**config.mk**
```make
export PLATFORM = asap7
export DESIGN_NAME = eth10_tx_mac_phy
export DESIGN_NICKNAME = d
export VERILOG_FILES = /design/src/rtl/eth10_tx_mac_phy.sv
export SDC_FILE = /design/constraint.sdc
export NUM_CORES = 1
export LEC_CHECK = 0
export BUFFER_PORTS_ARGS = -buffer_cell BUFx3_ASAP7_75t_R
export CAP_MARGIN = 10
export CORE_MARGIN = 1
export CORE_UTILIZATION = 46
export CORNER = BC
export DETAILED_ROUTE_END_ITERATION = 10
export GPL_TIMING_DRIVEN = 1
export MAX_ROUTING_LAYER = M5
export PLACE_DENSITY = 0.62
export SLEW_MARGIN = 20
export SYNTH_ARGS = -nofsm -noshare
export SYNTH_HDL_FRONTEND = slang
export SYNTH_SLANG_ARGS = --single-unit
export TNS_END_PERCENT = 100
```
**constraint.sdc**
```tcl
# times in ps, capacitances in fF
create_clock -name clk -period 425 [get_ports clk]
set_input_delay 21.25 -clock clk [delete_from_list [all_inputs] [get_ports clk]]
set_output_delay 21.25 -clock clk [all_outputs]
set_load 3 [all_outputs]
```
**src/rtl/eth10_tx_mac_phy.sv**
```systemverilog
// eth10_tx_mac_phy: 10BASE-T transmit engine. Manchester-encodes a byte
// stream LSB first, appends TP_IDL, sends Normal Link Pulses while idle and
// holds both legs low when silent. Every wire change lands on the clock edge
// that ends a half-bit strobe cycle.
// Build option: define ETH10_TX_PREAMBLE_EN to have the block insert
// 7x0x55 + 0xD5 ahead of the first source byte.
//
// state | meaning
// IDLE  | pair silent, accepting a first byte, timing the next link pulse
// PRE   | sending preamble + SFD, first byte parked in the load register
// DATA  | sending the load register, 16 half-bits per byte
// TPIDL | holding tx_p high after the last bit
// NLP   | link pulse on the wire
module eth10_tx_mac_phy #(
   parameter int HALF_DIV     = 2,
   parameter int TPIDL_HB     = 6,
   parameter int NLP_HB       = 320000,
   parameter int NLP_WIDTH_HB = 2
) (
   input  logic       clk,
   input  logic       rst_n,
   input  logic [7:0] tx_data,
   input  logic       tx_valid,
   input  logic       tx_last,
   output logic       tx_ready,
   output logic       tx_busy,
   output logic       tx_underrun,
   output logic       nlp_pulse,
   output logic       tx_p,
   output logic       tx_n
);
   localparam int HB_W     = (HALF_DIV > 1) ? $clog2(HALF_DIV) : 1;
   localparam int NLP_W    = $clog2(NLP_HB + 1);
   localparam int CNT_MAX0 = (TPIDL_HB > 128) ? TPIDL_HB : 128;
   localparam int CNT_MAX  = (NLP_WIDTH_HB > CNT_MAX0) ? NLP_WIDTH_HB : CNT_MAX0;
   localparam int IDX_W    = $clog2(CNT_MAX + 1);

   localparam logic [HB_W-1:0]  HB_LAST   = HB_W'(HALF_DIV - 1);
   localparam logic [NLP_W-1:0] NLP_LAST  = NLP_W'(NLP_HB - 1);
   localparam logic [IDX_W-1:0] IDX_ONE   = IDX_W'(1);
   localparam logic [IDX_W-1:0] IDX_BYTE  = IDX_W'(16);
   localparam logic [IDX_W-1:0] IDX_TPIDL = IDX_W'(TPIDL_HB);
   localparam logic [IDX_W-1:0] IDX_NLP   = IDX_W'(NLP_WIDTH_HB);

   typedef enum logic [2:0] {S_IDLE, S_PRE, S_DATA, S_TPIDL, S_NLP} state_t;

   state_t            state, state_nxt;
   logic [HB_W-1:0]   hb_cnt;
   logic              strobe;
   logic              rdy_en;
   logic              p_q, p_nxt, drv_q, drv_nxt;
   logic [IDX_W-1:0]  idx, idx_nxt;
   logic [NLP_W-1:0]  nlp_cnt, nlp_nxt;
   logic [7:0]        byte_q, byte_nxt;
   logic              last_q, last_nxt;
   logic              byte_end;

   // Half-bit k of a byte: first half carries ~bit, second half carries bit.
   function automatic logic data_hb(input logic [7:0] b, input logic [3:0] k);
      data_hb = k[0] ? b[k[3:1]] : ~b[k[3:1]];
   endfunction

`ifdef ETH10_TX_PREAMBLE_EN
   localparam logic [IDX_W-1:0] IDX_PRE = IDX_W'(128);

   // 0x55 has every even bit set; the SFD 0xD5 also sets bit 7 of byte 7.
   function automatic logic pre_hb(input logic [6:0] k);
      logic bit_v;
      bit_v  = ~k[1] | (k[6:4] == 3'd7 && k[3:1] == 3'd7);
      pre_hb = k[0] ? bit_v : ~bit_v;
   endfunction
`endif

   assign strobe = (hb_cnt == HB_LAST);
   assign tx_p   = p_q;
   assign tx_n   = drv_q & ~p_q;

   // Free-running half-bit divider.
   always_ff @(posedge clk or negedge rst_n) begin
      if (!rst_n)      hb_cnt <= '0;
      else if (strobe) hb_cnt <= '0;
      else             hb_cnt <= hb_cnt + 1'b1;
   end

   // State register.
   always_ff @(posedge clk or negedge rst_n) begin
      if (!rst_n) state <= S_IDLE;
      else        state <= state_nxt;
   end

   // Next state plus next wire level and counters.
   always_comb begin
      state_nxt = state;
      p_nxt     = p_q;
      drv_nxt   = drv_q;
      idx_nxt   = idx;
      nlp_nxt   = nlp_cnt;
      byte_nxt  = byte_q;
      last_nxt  = last_q;
      case (state)
         S_IDLE: begin
            if (tx_ready && tx_valid) begin
               byte_nxt = tx_data;
               last_nxt = tx_last;
               nlp_nxt  = '0;
               idx_nxt  = '0;
`ifdef ETH10_TX_PREAMBLE_EN
               state_nxt = S_PRE;
               if (strobe) begin
                  p_nxt   = pre_hb(7'd0);
                  drv_nxt = 1'b1;
                  idx_nxt = IDX_ONE;
               end
`else
               state_nxt = S_DATA;
               if (strobe) begin
                  p_nxt   = data_hb(tx_data, 4'd0);
                  drv_nxt = 1'b1;
                  idx_nxt = IDX_ONE;
               end
`endif
            end else if (strobe) begin
               if (nlp_cnt == NLP_LAST) begin
                  state_nxt = S_NLP;
                  p_nxt     = 1'b1;
                  drv_nxt   = 1'b1;
                  idx_nxt   = IDX_ONE;
                  nlp_nxt   = '0;
               end else begin
                  nlp_nxt = nlp_cnt + 1'b1;
               end
            end
         end
`ifdef ETH10_TX_PREAMBLE_EN
         S_PRE: begin
            if (strobe) begin
               drv_nxt = 1'b1;
               if (idx == IDX_PRE) begin
                  state_nxt = S_DATA;
                  p_nxt     = data_hb(byte_q, 4'd0);
                  idx_nxt   = IDX_ONE;
               end else begin
                  p_nxt   = pre_hb(idx[6:0]);
                  idx_nxt = idx + 1'b1;
               end
            end
         end
`endif
         S_DATA: begin
            if (strobe) begin
               drv_nxt = 1'b1;
               if (idx == IDX_BYTE) begin
                  idx_nxt = IDX_ONE;
                  if (byte_end && tx_valid) begin
                     byte_nxt = tx_data;
                     last_nxt = tx_last;
                     p_nxt    = data_hb(tx_data, 4'd0);
                  end else begin
                     state_nxt = S_TPIDL;
                     p_nxt     = 1'b1;
                  end
               end else begin
                  p_nxt   = data_hb(byte_q, idx[3:0]);
                  idx_nxt = idx + 1'b1;
               end
            end
         end
         S_TPIDL, S_NLP: begin
            if (strobe) begin
               if (idx == ((state == S_TPIDL) ? IDX_TPIDL : IDX_NLP)) begin
                  state_nxt = S_IDLE;
                  p_nxt     = 1'b0;
                  drv_nxt   = 1'b0;
                  idx_nxt   = '0;
                  nlp_nxt   = '0;
               end else begin
                  idx_nxt = idx + 1'b1;
               end
            end
         end
         default: state_nxt = S_IDLE;
      endcase
   end

   // Handshake and status outputs decoded from state.
   always_comb begin
      byte_end    = (state == S_DATA) && strobe && (idx == IDX_BYTE) && !last_q;
      tx_ready    = ((state == S_IDLE) && rdy_en) || byte_end;
      tx_underrun = byte_end && !tx_valid;
      tx_busy     = (state == S_PRE) || (state == S_DATA) || (state == S_TPIDL);
      nlp_pulse   = (state == S_NLP);
   end

   // Wire level, counters and load register; rdy_en keeps tx_ready low for
   // the first cycle out of reset.
   always_ff @(posedge clk or negedge rst_n) begin
      if (!rst_n) begin
         rdy_en  <= 1'b0;
         p_q     <= 1'b0;
         drv_q   <= 1'b0;
         idx     <= '0;
         nlp_cnt <= '0;
         byte_q  <= '0;
         last_q  <= 1'b0;
      end else begin
         rdy_en  <= 1'b1;
         p_q     <= p_nxt;
         drv_q   <= drv_nxt;
         idx     <= idx_nxt;
         nlp_cnt <= nlp_nxt;
         byte_q  <= byte_nxt;
         last_q  <= last_nxt;
      end
   end
endmodule
```
; Yosys cells after proc, flatten, opt, wreduce, memory -nomap -nowiden
; Index checks and enable logic that the tools add are counted.
[op_classes]
muxes = 52
n_lt_le_gt_ge = 1
bitwise_logic = 4
addsub = 3
eq_ne = 17
reduce_logical = 23
[ops]
columns = cell, count
row1 = 19-bit 2-to-1 mux, 5
row2 = 8-bit 2-to-1 mux, 11
row3 = 19-bit one-hot mux with 2 select lines, 1
row4 = 3-bit 2-to-1 mux, 9
row5 = 8-bit one-hot mux with 3 select lines, 1
row6 = "19-bit by 1-bit adder with 19-bit output, second input constant", 1
row7 = "19-bit equality test, second input constant", 1
row8 = 1-bit 2-to-1 mux, 19
row9 = "2-bit inequality test, second input constant", 8
row10 = 8-bit one-hot mux with 2 select lines, 1
row11 = 5-bit AND reduction, 3
row12 = 3-bit one-hot mux with 3 select lines, 1
row13 = "8-bit by 1-bit adder with 8-bit output, second input constant", 1
row14 = 8-bit by 3-bit equality test with 1-bit output, 1
row15 = "8-bit by 5-bit equality test with 1-bit output, second input constant", 1
row16 = 1-bit logical AND, 7
row17 = 7-bit AND reduction, 1
row18 = "3-bit by 2-bit equality test with 1-bit output, second input constant", 2
row19 = "3-bit inequality test, second input constant", 2
row20 = 1-bit one-hot mux with 3 select lines, 2
row21 = 6-bit AND reduction, 1
row22 = "3-bit by 4-bit less-than comparator with 1-bit output, second input constant", 1
row23 = 4-bit AND reduction, 1
row24 = 2-bit nonzero test, 2
row25 = other kinds (12), 17
[word_totals]
input_bits = 12
ff_bits = 43
out_inout_bits = 6

; Logic depth before layout (Yosys ltp)
; Gate-level depths: netlist of run 1.
[logic_depth]
ltp_word = 9
depth_mapped = 9

; Least setup slack after synthesis of run 1
; No wires, ideal clock.
[synth_path]
path_type = register -> register
startpoint = register nlp_cnt[0]
endpoint = register nlp_cnt[18]
slack_ps = 156.2
arrival_ps = 263.6
required_ps = 419.8
stages_incl_launch_ff = 9
setup_ps = 5.2
path_cell_list = DFFASRHQNx1 -> OR5x1 -> BUFx6f -> OR3x2 -> OR4x1 -> OR5x1 -> OA21x2 -> OA211x2 -> AO21x2
[synth_between]
elab_chain_len = 5
elab_cells_between_ends = 6
[synth_rtl]
columns = item, line_no
row1 = start: declaration, 53  ; logic [NLP_W-1:0] nlp_cnt, nlp_nxt;
row2 = start signal: assignment, 210  ; nlp_cnt <= nlp_nxt;
row3 = 19-bit by 1-bit adder with 19-bit output or 19-bit equality test (tied branches), "130, 123"
row4 = 19-bit 2-to-1 mux (*), 123  ; if (nlp_cnt == NLP_LAST) begin
row5 = 19-bit 2-to-1 mux (*), 122  ; end else if (strobe) begin
row6 = 19-bit 2-to-1 mux (*), 102  ; if (tx_ready && tx_valid) begin
row7 = 19-bit one-hot mux with 2 select lines (*), 100  ; case (state)
; Every way passes the cells marked *; elsewhere a longest branch is shown, timed or not. The select of a mux whose other input is x is not followed.
; A chain may end at the register's enable or synchronous reset.

; Worst setup path in the final report of run 1
[layout_path]
startpoint = register idx[2]
endpoint = register nlp_cnt[0]
[layout_between]
elab_chain_len = 7
elab_cells_between_ends = 11
[layout_rtl]
columns = item, line_no
row1 = start: declaration, 52  ; logic [IDX_W-1:0] idx, idx_nxt;
row2 = start signal: assignment, 209  ; idx <= idx_nxt;
row3 = 8-bit by 5-bit equality test with 1-bit output, 187  ; byte_end = (state == S_DATA) && strobe && (idx == IDX_BYTE) && !last_q;
row4 = 1-bit logical AND (2 in series), 187
row5 = 1-bit logical OR, 188  ; tx_ready = ((state == S_IDLE) && rdy_en) || byte_end;
row6 = 1-bit logical AND, 102
row7 = 3-bit inequality test (no line) or 19-bit 2-to-1 mux (tied branches), n/a
row8 = 4-bit AND reduction (no line) or 19-bit one-hot mux with 2 select lines (tied branches), n/a
; Several ways; a longest one is shown, not always the timed one.

==> metrics.cfg, run 1 <==
[outcome]
outcome = finished clean

[timing]
hold_violations = 0
fmax_mhz = 3247
drv_slew = 0
fin_crit_ps = 308.0
fin_crit_sh = 0.7247
tightest_slew_ps = 129.5
fin_tns_setup_ps = 0
relSlewSlack = 0.5953
rsz0062_at_grt = no
whs_ps = 7.043
finClkSkew_ps = 5.448
setup_viol = 0

[power_and_ir_drop]
p_leak_uw = 0.02289
ir_drop_mv = 3.290
power_density_nw_per_um2 = 15580

[cts]
cts_root_buffer = BUFx2
tritoncts = built
clock_latency_ps = 42
h-tree-depth = 2
clockBufferDepth = 2
numCtsBuffers = 5
clkTransAtPathRegs_ps = 34
cts_resized = 0
clock-sinks = 43

[synth]
synth-async-reset-ratio = 1.000
syn_area_um2 = 40.21
ys.flop_type = DFFASRHQNx1
yosysUniqueCellTypes = 33
avgSynthCellArea_um2 = 0.1368
syn_inst = 294
synth-seq-area-share = 0.4054
synth_warnings = 1
synth_seq_cells = 43

[worst_setup_path]
critPathArrivalTime_ps = 336
cp-start-kind = register
cpPeakStageDelay_ps = 80
cp_cell_sequence = INVx1, AO31x2, AND2x2, OA21x2, OA21x2, XOR2x2, AND2x2
end_kind = register
required_ps = 453
cp_max_fo = 31
crit_type = reg2reg
cp_slowest_cell = DFFASRHQNx1

[placed_design]
dp_hpwl_um = 499.6
gp_congestion = 0.6268
io_buffers = 17

[routing]
dr_total_vias = 2913
drtIter0Drc = 124
routed_via_density = 6.712
wl_per_cell_um = 1.643
firstDrtPassIters = 4
final_antenna_net_count = 0
wirelength_um = 713
drt_drc_violations_left = 0

[worst_hold_path]
hp-class = in2async

[floorplan]
rows = 34
core_area_um2 = 85.26
die_area_um2 = 128.8
ioPinCount = 18
die_x_um = 11.35
start_util = 0.4716
chipHeight_um = 11.35

[layout]
multi_input_area_um2 = 21.45
diodes = 0
nFillCells = 476
final-seq-area_um2 = 16.30
drive_gt1_frac = 0.2760
nets = 377
syn_to_final_growth_pct = 15.74

[global_route]
grt-ovfl-total = 0
grt_max_degree = 41
grt_use_total = 0.09401
grt_pass1_wl_um = 1187
grt_pass1_vias = 2616

[flow_run]
maxCapViolations = 0

==> synth_stat cells, types with 4 or more instances <==
library cell	n	area, um2
AND2x2	5	0.4374
AND3x1	12	1.050
AND4x1	9	0.9185
AND5x1	6	0.6998
AO21x1	29	2.537
BUFx2	15	1.094
DFFASRHQNx1	43	16.30
INVx1	25	1.094
NAND2x1	20	1.750
NOR2x1	26	2.274
NOR3x1	7	1.123
OA211x2	11	1.283
OA21x2	19	1.939
OAI21x1	13	1.516
OR2x2	5	0.4374
OR3x1	17	1.487
OR5x1	4	0.4666
==> stage by stage <==
stage / setup slack [ps] / instance area (um2) / total power, uW / util / std cells
after detailed placement: 125.4 / 44.24 / 632.3 / 0.5188 / 405
after global routing: 110.1 / 46.54 / 754.9 / 0.5458 / 434
after floorplan: 156.2 / 42.09 / 594.9 / - / 337
after global placement: 130.3 / 44.24 / 631.0 / 0.5188 / 405
after CTS: 122.0 / 46.47 / 726.1 / 0.5450 / 433
final: 117.0 / 46.54 / 725.1 / 0.5458 / 434
==> state kept, by name (all words and copies together), names as in the netlist <==
name / flops
idx: 8
drv_q: 1
nlp_cnt: 19
rdy_en: 1
hb_cnt: 1
state: 3
last_q: 1
tx_p: 1
byte_q: 8
==> worst paths after layout <==
path                               startpoint                      to  slack [ps]  depth (start not counted)
max                        idx[2]$_DFFE_PN0P_  nlp_cnt[0]$_DFFE_PN0P_         117                          7
min                                     rst_n       drv_q$_DFFE_PN0P_           7                          3
max reg2reg                idx[2]$_DFFE_PN0P_  nlp_cnt[0]$_DFFE_PN0P_         117                          7
min reg2reg                  tx_p$_DFFE_PN0P_        tx_p$_DFFE_PN0P_          38                          1
max in group asynchronous               rst_n      idx[4]$_DFFE_PN0P_         366                          4
min in group clk                   tx_data[7]   byte_q[7]$_DFFE_PN0P_          10                          4
==> routing by layer <==
layer / GRT usage / vias to the layer above / wire [um] / part of all wire
M7: - / - / 0 / 0
M6: - / 0 / 0 / 0
M5: 0.01599 / 0 / 12 / 0.017
M4: 0.01670 / 11 / 54 / 0.076
M3: 0.1356 / 154 / 332 / 0.47
M2: 0.1853 / 1613 / 312 / 0.44
M1: - / 1135 / - / -
==> worst max-delay path: cells and delay by family (launching register included) <==
family	cells	cell delay [ps]
and+or+nand+nor	2	31
xor gates and xnor gates	1	41
AOI/OAI and AO/OA	3	97
buffers and inverters	1	31
DFF	1	80
==> logic make-up (layout without fill, tap and decap cells) <==
logic type	Yosys count	in the layout	synth area share
simple gates	123	123	0.3017
compound gates	84	84	0.2277
flops	43	43	0.4054
buf+inv	42	71	0.06019
other cells	1	44	0.001088
xor+xnor	1	1	0.003988
==> area by class of cell <==
type	count	area share
clock inverter	2	0.003759
timing repair buffer	38	0.06485
multi-input combinational	208	0.4608
tie	44	0.04135
clock buffer	6	0.01284
sequential	43	0.3502
tap	68	0.04261
inverter	25	0.02350
==> layout by cell type, fill, tap and decap left out, types with 2 or more instances in the layout <==
master and count:
OA22x2 2, OR3x1 17, OR4x1 2, OA21x2 19, NAND2x1 20, OR5x1 4
INVx4 2, BUFx3 17, OAI22x1 2, AO21x1 29, TIEHIx1 44, AND5x1 6
OAI21x1 13, AND2x2 5, OR2x2 5, OR3x4 3, INVx1 25, NOR3x1 7
AND4x1 9, DFFASRHQNx1 43, AOI21x1 3, OA211x2 11, AO31x2 3, AND3x1 12
NAND3x1 2, OR2x4 3, BUFx2 26, NOR2x1 26
==> report_power, final <==
part / switching (uW) / internal [uW]
sequential: 59.3 / 174
combinational: 217 / 184
clock: 55.2 / 35.4
total: 332 / 393
==> what timing repair did <==
item,CTS,global route
setup buffers,0,0
endpoints found under the setup margin,0,0
hold buffers,20,1
endpoints found under the hold margin,52,1
(Power assumes the default switching activity.)
==> run 2: changes to the inputs <==
--- a/config.mk
+++ b/config.mk
@@ -5,6 +5,7 @@
 export SDC_FILE = /design/constraint.sdc
 export NUM_CORES = 1
 export LEC_CHECK = 0
+export ABC_AREA = 1
 export BUFFER_PORTS_ARGS = -buffer_cell BUFx3_ASAP7_75t_R
 export CAP_MARGIN = 10
 export CORE_MARGIN = 1
==> constraint.sdc (replaced) <==
# times in ps, capacitances in fF
create_clock -name clk -period 310 [get_ports clk]
set_input_delay 15.5 -clock clk [delete_from_list [all_inputs] [get_ports clk]]
set_output_delay 15.5 -clock clk [all_outputs]
set_load 3 [all_outputs]
==> metrics.cfg, run 2 <==
[outcome]
outcome = finished clean

[routing]
wl_per_cell_um = 1.597
drt_drc_violations_left = 0
routed_via_density = 6.114
wirelength_um = 923
firstDrtPassIters = 2
final_antenna_net_count = 0
dr_total_vias = 3534
drtIter0Drc = 44

[global_route]
grt_max_degree = 40
grt_pass1_wl_um = 1551
grt_use_m2 = 0.1592
grt-ovfl-total = 0
grt_busiest_layer = M3
grt_pass1_vias = 3391
grt_use_m4 = 0.01245
m3_usage = 0.1626
grt_use_total = 0.09462

[cts]
clkTransAtPathRegs_ps = 22
clock-sinks = 43
clockBufferDepth = 2
h-tree-depth = 2
clock_latency_ps = 44
cts_root_buffer = BUFx4
tritoncts = built
numCtsBuffers = 5

[timing]
fin_tns_setup_ps = 0
fmax_mhz = 3436
hold_violations = 0
fin_crit_ps = 291.0
drv_slew = 0
tightest_slew_ps = 135.0
setup_viol = 0
relSlewSlack = 0.5782
finClkSkew_ps = 3.304
fin_crit_sh = 0.9387
whs_ps = 2.573
rsz0062_at_grt = no

[worst_setup_path]
required_ps = 341
path_delay_family = simple AND/OR/NAND/NOR gates
crit_type = reg2reg
crit_buf_inv = 1
cp_max_fo = 10
cpPeakStageDelay_ps = 64
cp_slowest_cell = DFFASRHQNx1
cp-start-kind = register
cp_cell_sequence = NAND2x2, NOR2x2, NAND2x1, INVx1, AOI21x1, OAI21x1, NAND2x1, NAND2x1, NAND2x1, NAND2x1, NAND2x2
crit_top_cell = NAND2x1
end_kind = register
critPathArrivalTime_ps = 322

[floorplan]
ioPinCount = 18
start_util = 0.4701
chipHeight_um = 12.70
core_area_um2 = 112.0
die_x_um = 12.70
rows = 39
die_area_um2 = 161.3

[synth]
synth_top_area_cell = DFFASRHQNx1
yosys.area_share.simple = 0.3884
ys.flop_type = DFFASRHQNx1
syn_inst = 411
avgSynthCellArea_um2 = 0.1281
synth_compound_area_frac = 0.1744
ys_top_cells_by_area = DFFASRHQNx1, NAND2x1, NOR2x1, OAI21x1, NAND2x2
synth-async-reset-ratio = 1.000
syn_area_um2 = 52.66
yosysUniqueCellTypes = 29
synth-xor-area-share = 0.05177
synth_warnings = 1
synth_common_cells = NAND2x1, NOR2x1, INVx1, DFFASRHQNx1, OAI21x1
synth_top_area_frac = 0.3095
synth_fa_ha_area_frac = 0
synth_comb_area_leader = simple AND/OR/NAND/NOR gates
synth-seq-area-share = 0.3095
synth_seq_cells = 43
synth_most_common_cell = NAND2x1

[worst_hold_path]
hp-class = in2reg

[layout]
layout_common_cells = NAND2x1, NOR2x1, INVx1, TIEHIx1, DFFASRHQNx1
nFillCells = 631
largest_reg_flops = 19
drive_gt1_frac = 0.2620
syn_to_final_growth_pct = 14.62
final_util = 0.5389
mostFrequentLayoutCell = NAND2x1
largest_register = nlp_cnt
nets = 511
reg.largest.list = nlp_cnt (19), byte_q (8), idx (8)
design_area_um2 = 60.36
diodes = 0

[placed_design]
io_buffers = 17
dp_hpwl_um = 706.7
dpl_cell_area_um2 = 58.04
gp_congestion = 0.6161

[flow_run]
maxCapViolations = 0

[power_and_ir_drop]
power_density_nw_per_um2 = 20030
ir_drop_mv = 7.474
p_leak_uw = 0.03197

## run 2: cell types whose count changed after synthesis, sizes merged, moves of 15 or more
cell and delta:
NAND2 +61, NOR2 +32, INV +30, AOI21 +22, OAI21 +20, OR3 -20
OA21 -15
## run 2: layout make-up
class	instances	area, um2	share of cell area
tie	44	1.925	0.03188
timing repair buffer	51	4.214	0.06981
clock inverter	3	0.2770	0.004589
sequential	43	16.30	0.2700
clock buffer	5	0.5103	0.008454
inverter	55	2.493	0.04130
multi-input combinational	299	32.37	0.5362
tap	78	2.274	0.03768
## run 2: path summary, 6_finish.rpt
| check | startpoint | end | slack (ps) | depth (start not counted) |
|---|---|---|---|---|
| max | state[0]$_DFFE_PN0P_ | nlp_cnt[9]$_DFFE_PN0P_ | 19 | 11 |
| min | tx_last | last_q$_DFFE_PN0P_ | 3 | 4 |
| min reg2reg | last_q$_DFFE_PN0P_ | last_q$_DFFE_PN0P_ | 49 | 2 |
| max reg2reg | state[0]$_DFFE_PN0P_ | nlp_cnt[9]$_DFFE_PN0P_ | 19 | 11 |
| max in group asynchronous | rst_n | byte_q[0]$_DFFE_PN0P_ | 243 | 5 |
| min in group asynchronous | rst_n | idx[2]$_DFFE_PN0P_ | 11 | 5 |
## run 2: cell families after synthesis
| logic type | after synthesis |
|---|---|
| xor+xnor | 17 |
| other cells | 1 |
| flops | 43 |
| simple gates | 197 |
| buf+inv | 68 |
| compound gates | 85 |
## run 2: report_power, final
part | switching [uW] | internal (uW) | leakage (uW) | total [uW]
clock network | 81.1 | 45.8 | 0.000593 | 127
logic | 503 | 284 | 0.0267 | 787
registers | 56.1 | 239 | 0.00466 | 295
total | 640 | 569 | 0.0320 | 1210
## run 2: timing repair
action | CTS | global route
hold endpoints to repair | 52 | 1
setup buffers | 0 | 0
resized for setup | 0 | 0
hold buffers | 20 | 1
setup endpoints to repair | 0 | 0
## run 2: metal layers
layer,wire length (um),vias to the layer above
M7,0,-
M6,0,0
M5,18,0
M4,43,21
M3,507,118
M2,353,1971
M1,-,1424
## run 2: through the flow
stage                     power [uW]  setup WS [ps]  cells
after floorplan                 1005          32.66    454
after global placement          1081          29.28    549
after detailed placement        1084          23.29    549
after CTS                       1216          19.05    577
after global routing            1260          7.080    578
final                           1209          19.00    578
## run 2: worst register-to-register path, delay by kind of cell (launching register included)
family	cells	stage delay, ps
compound gates	2	26
simple gates	8	177
buf+inv	1	12
flops	1	64
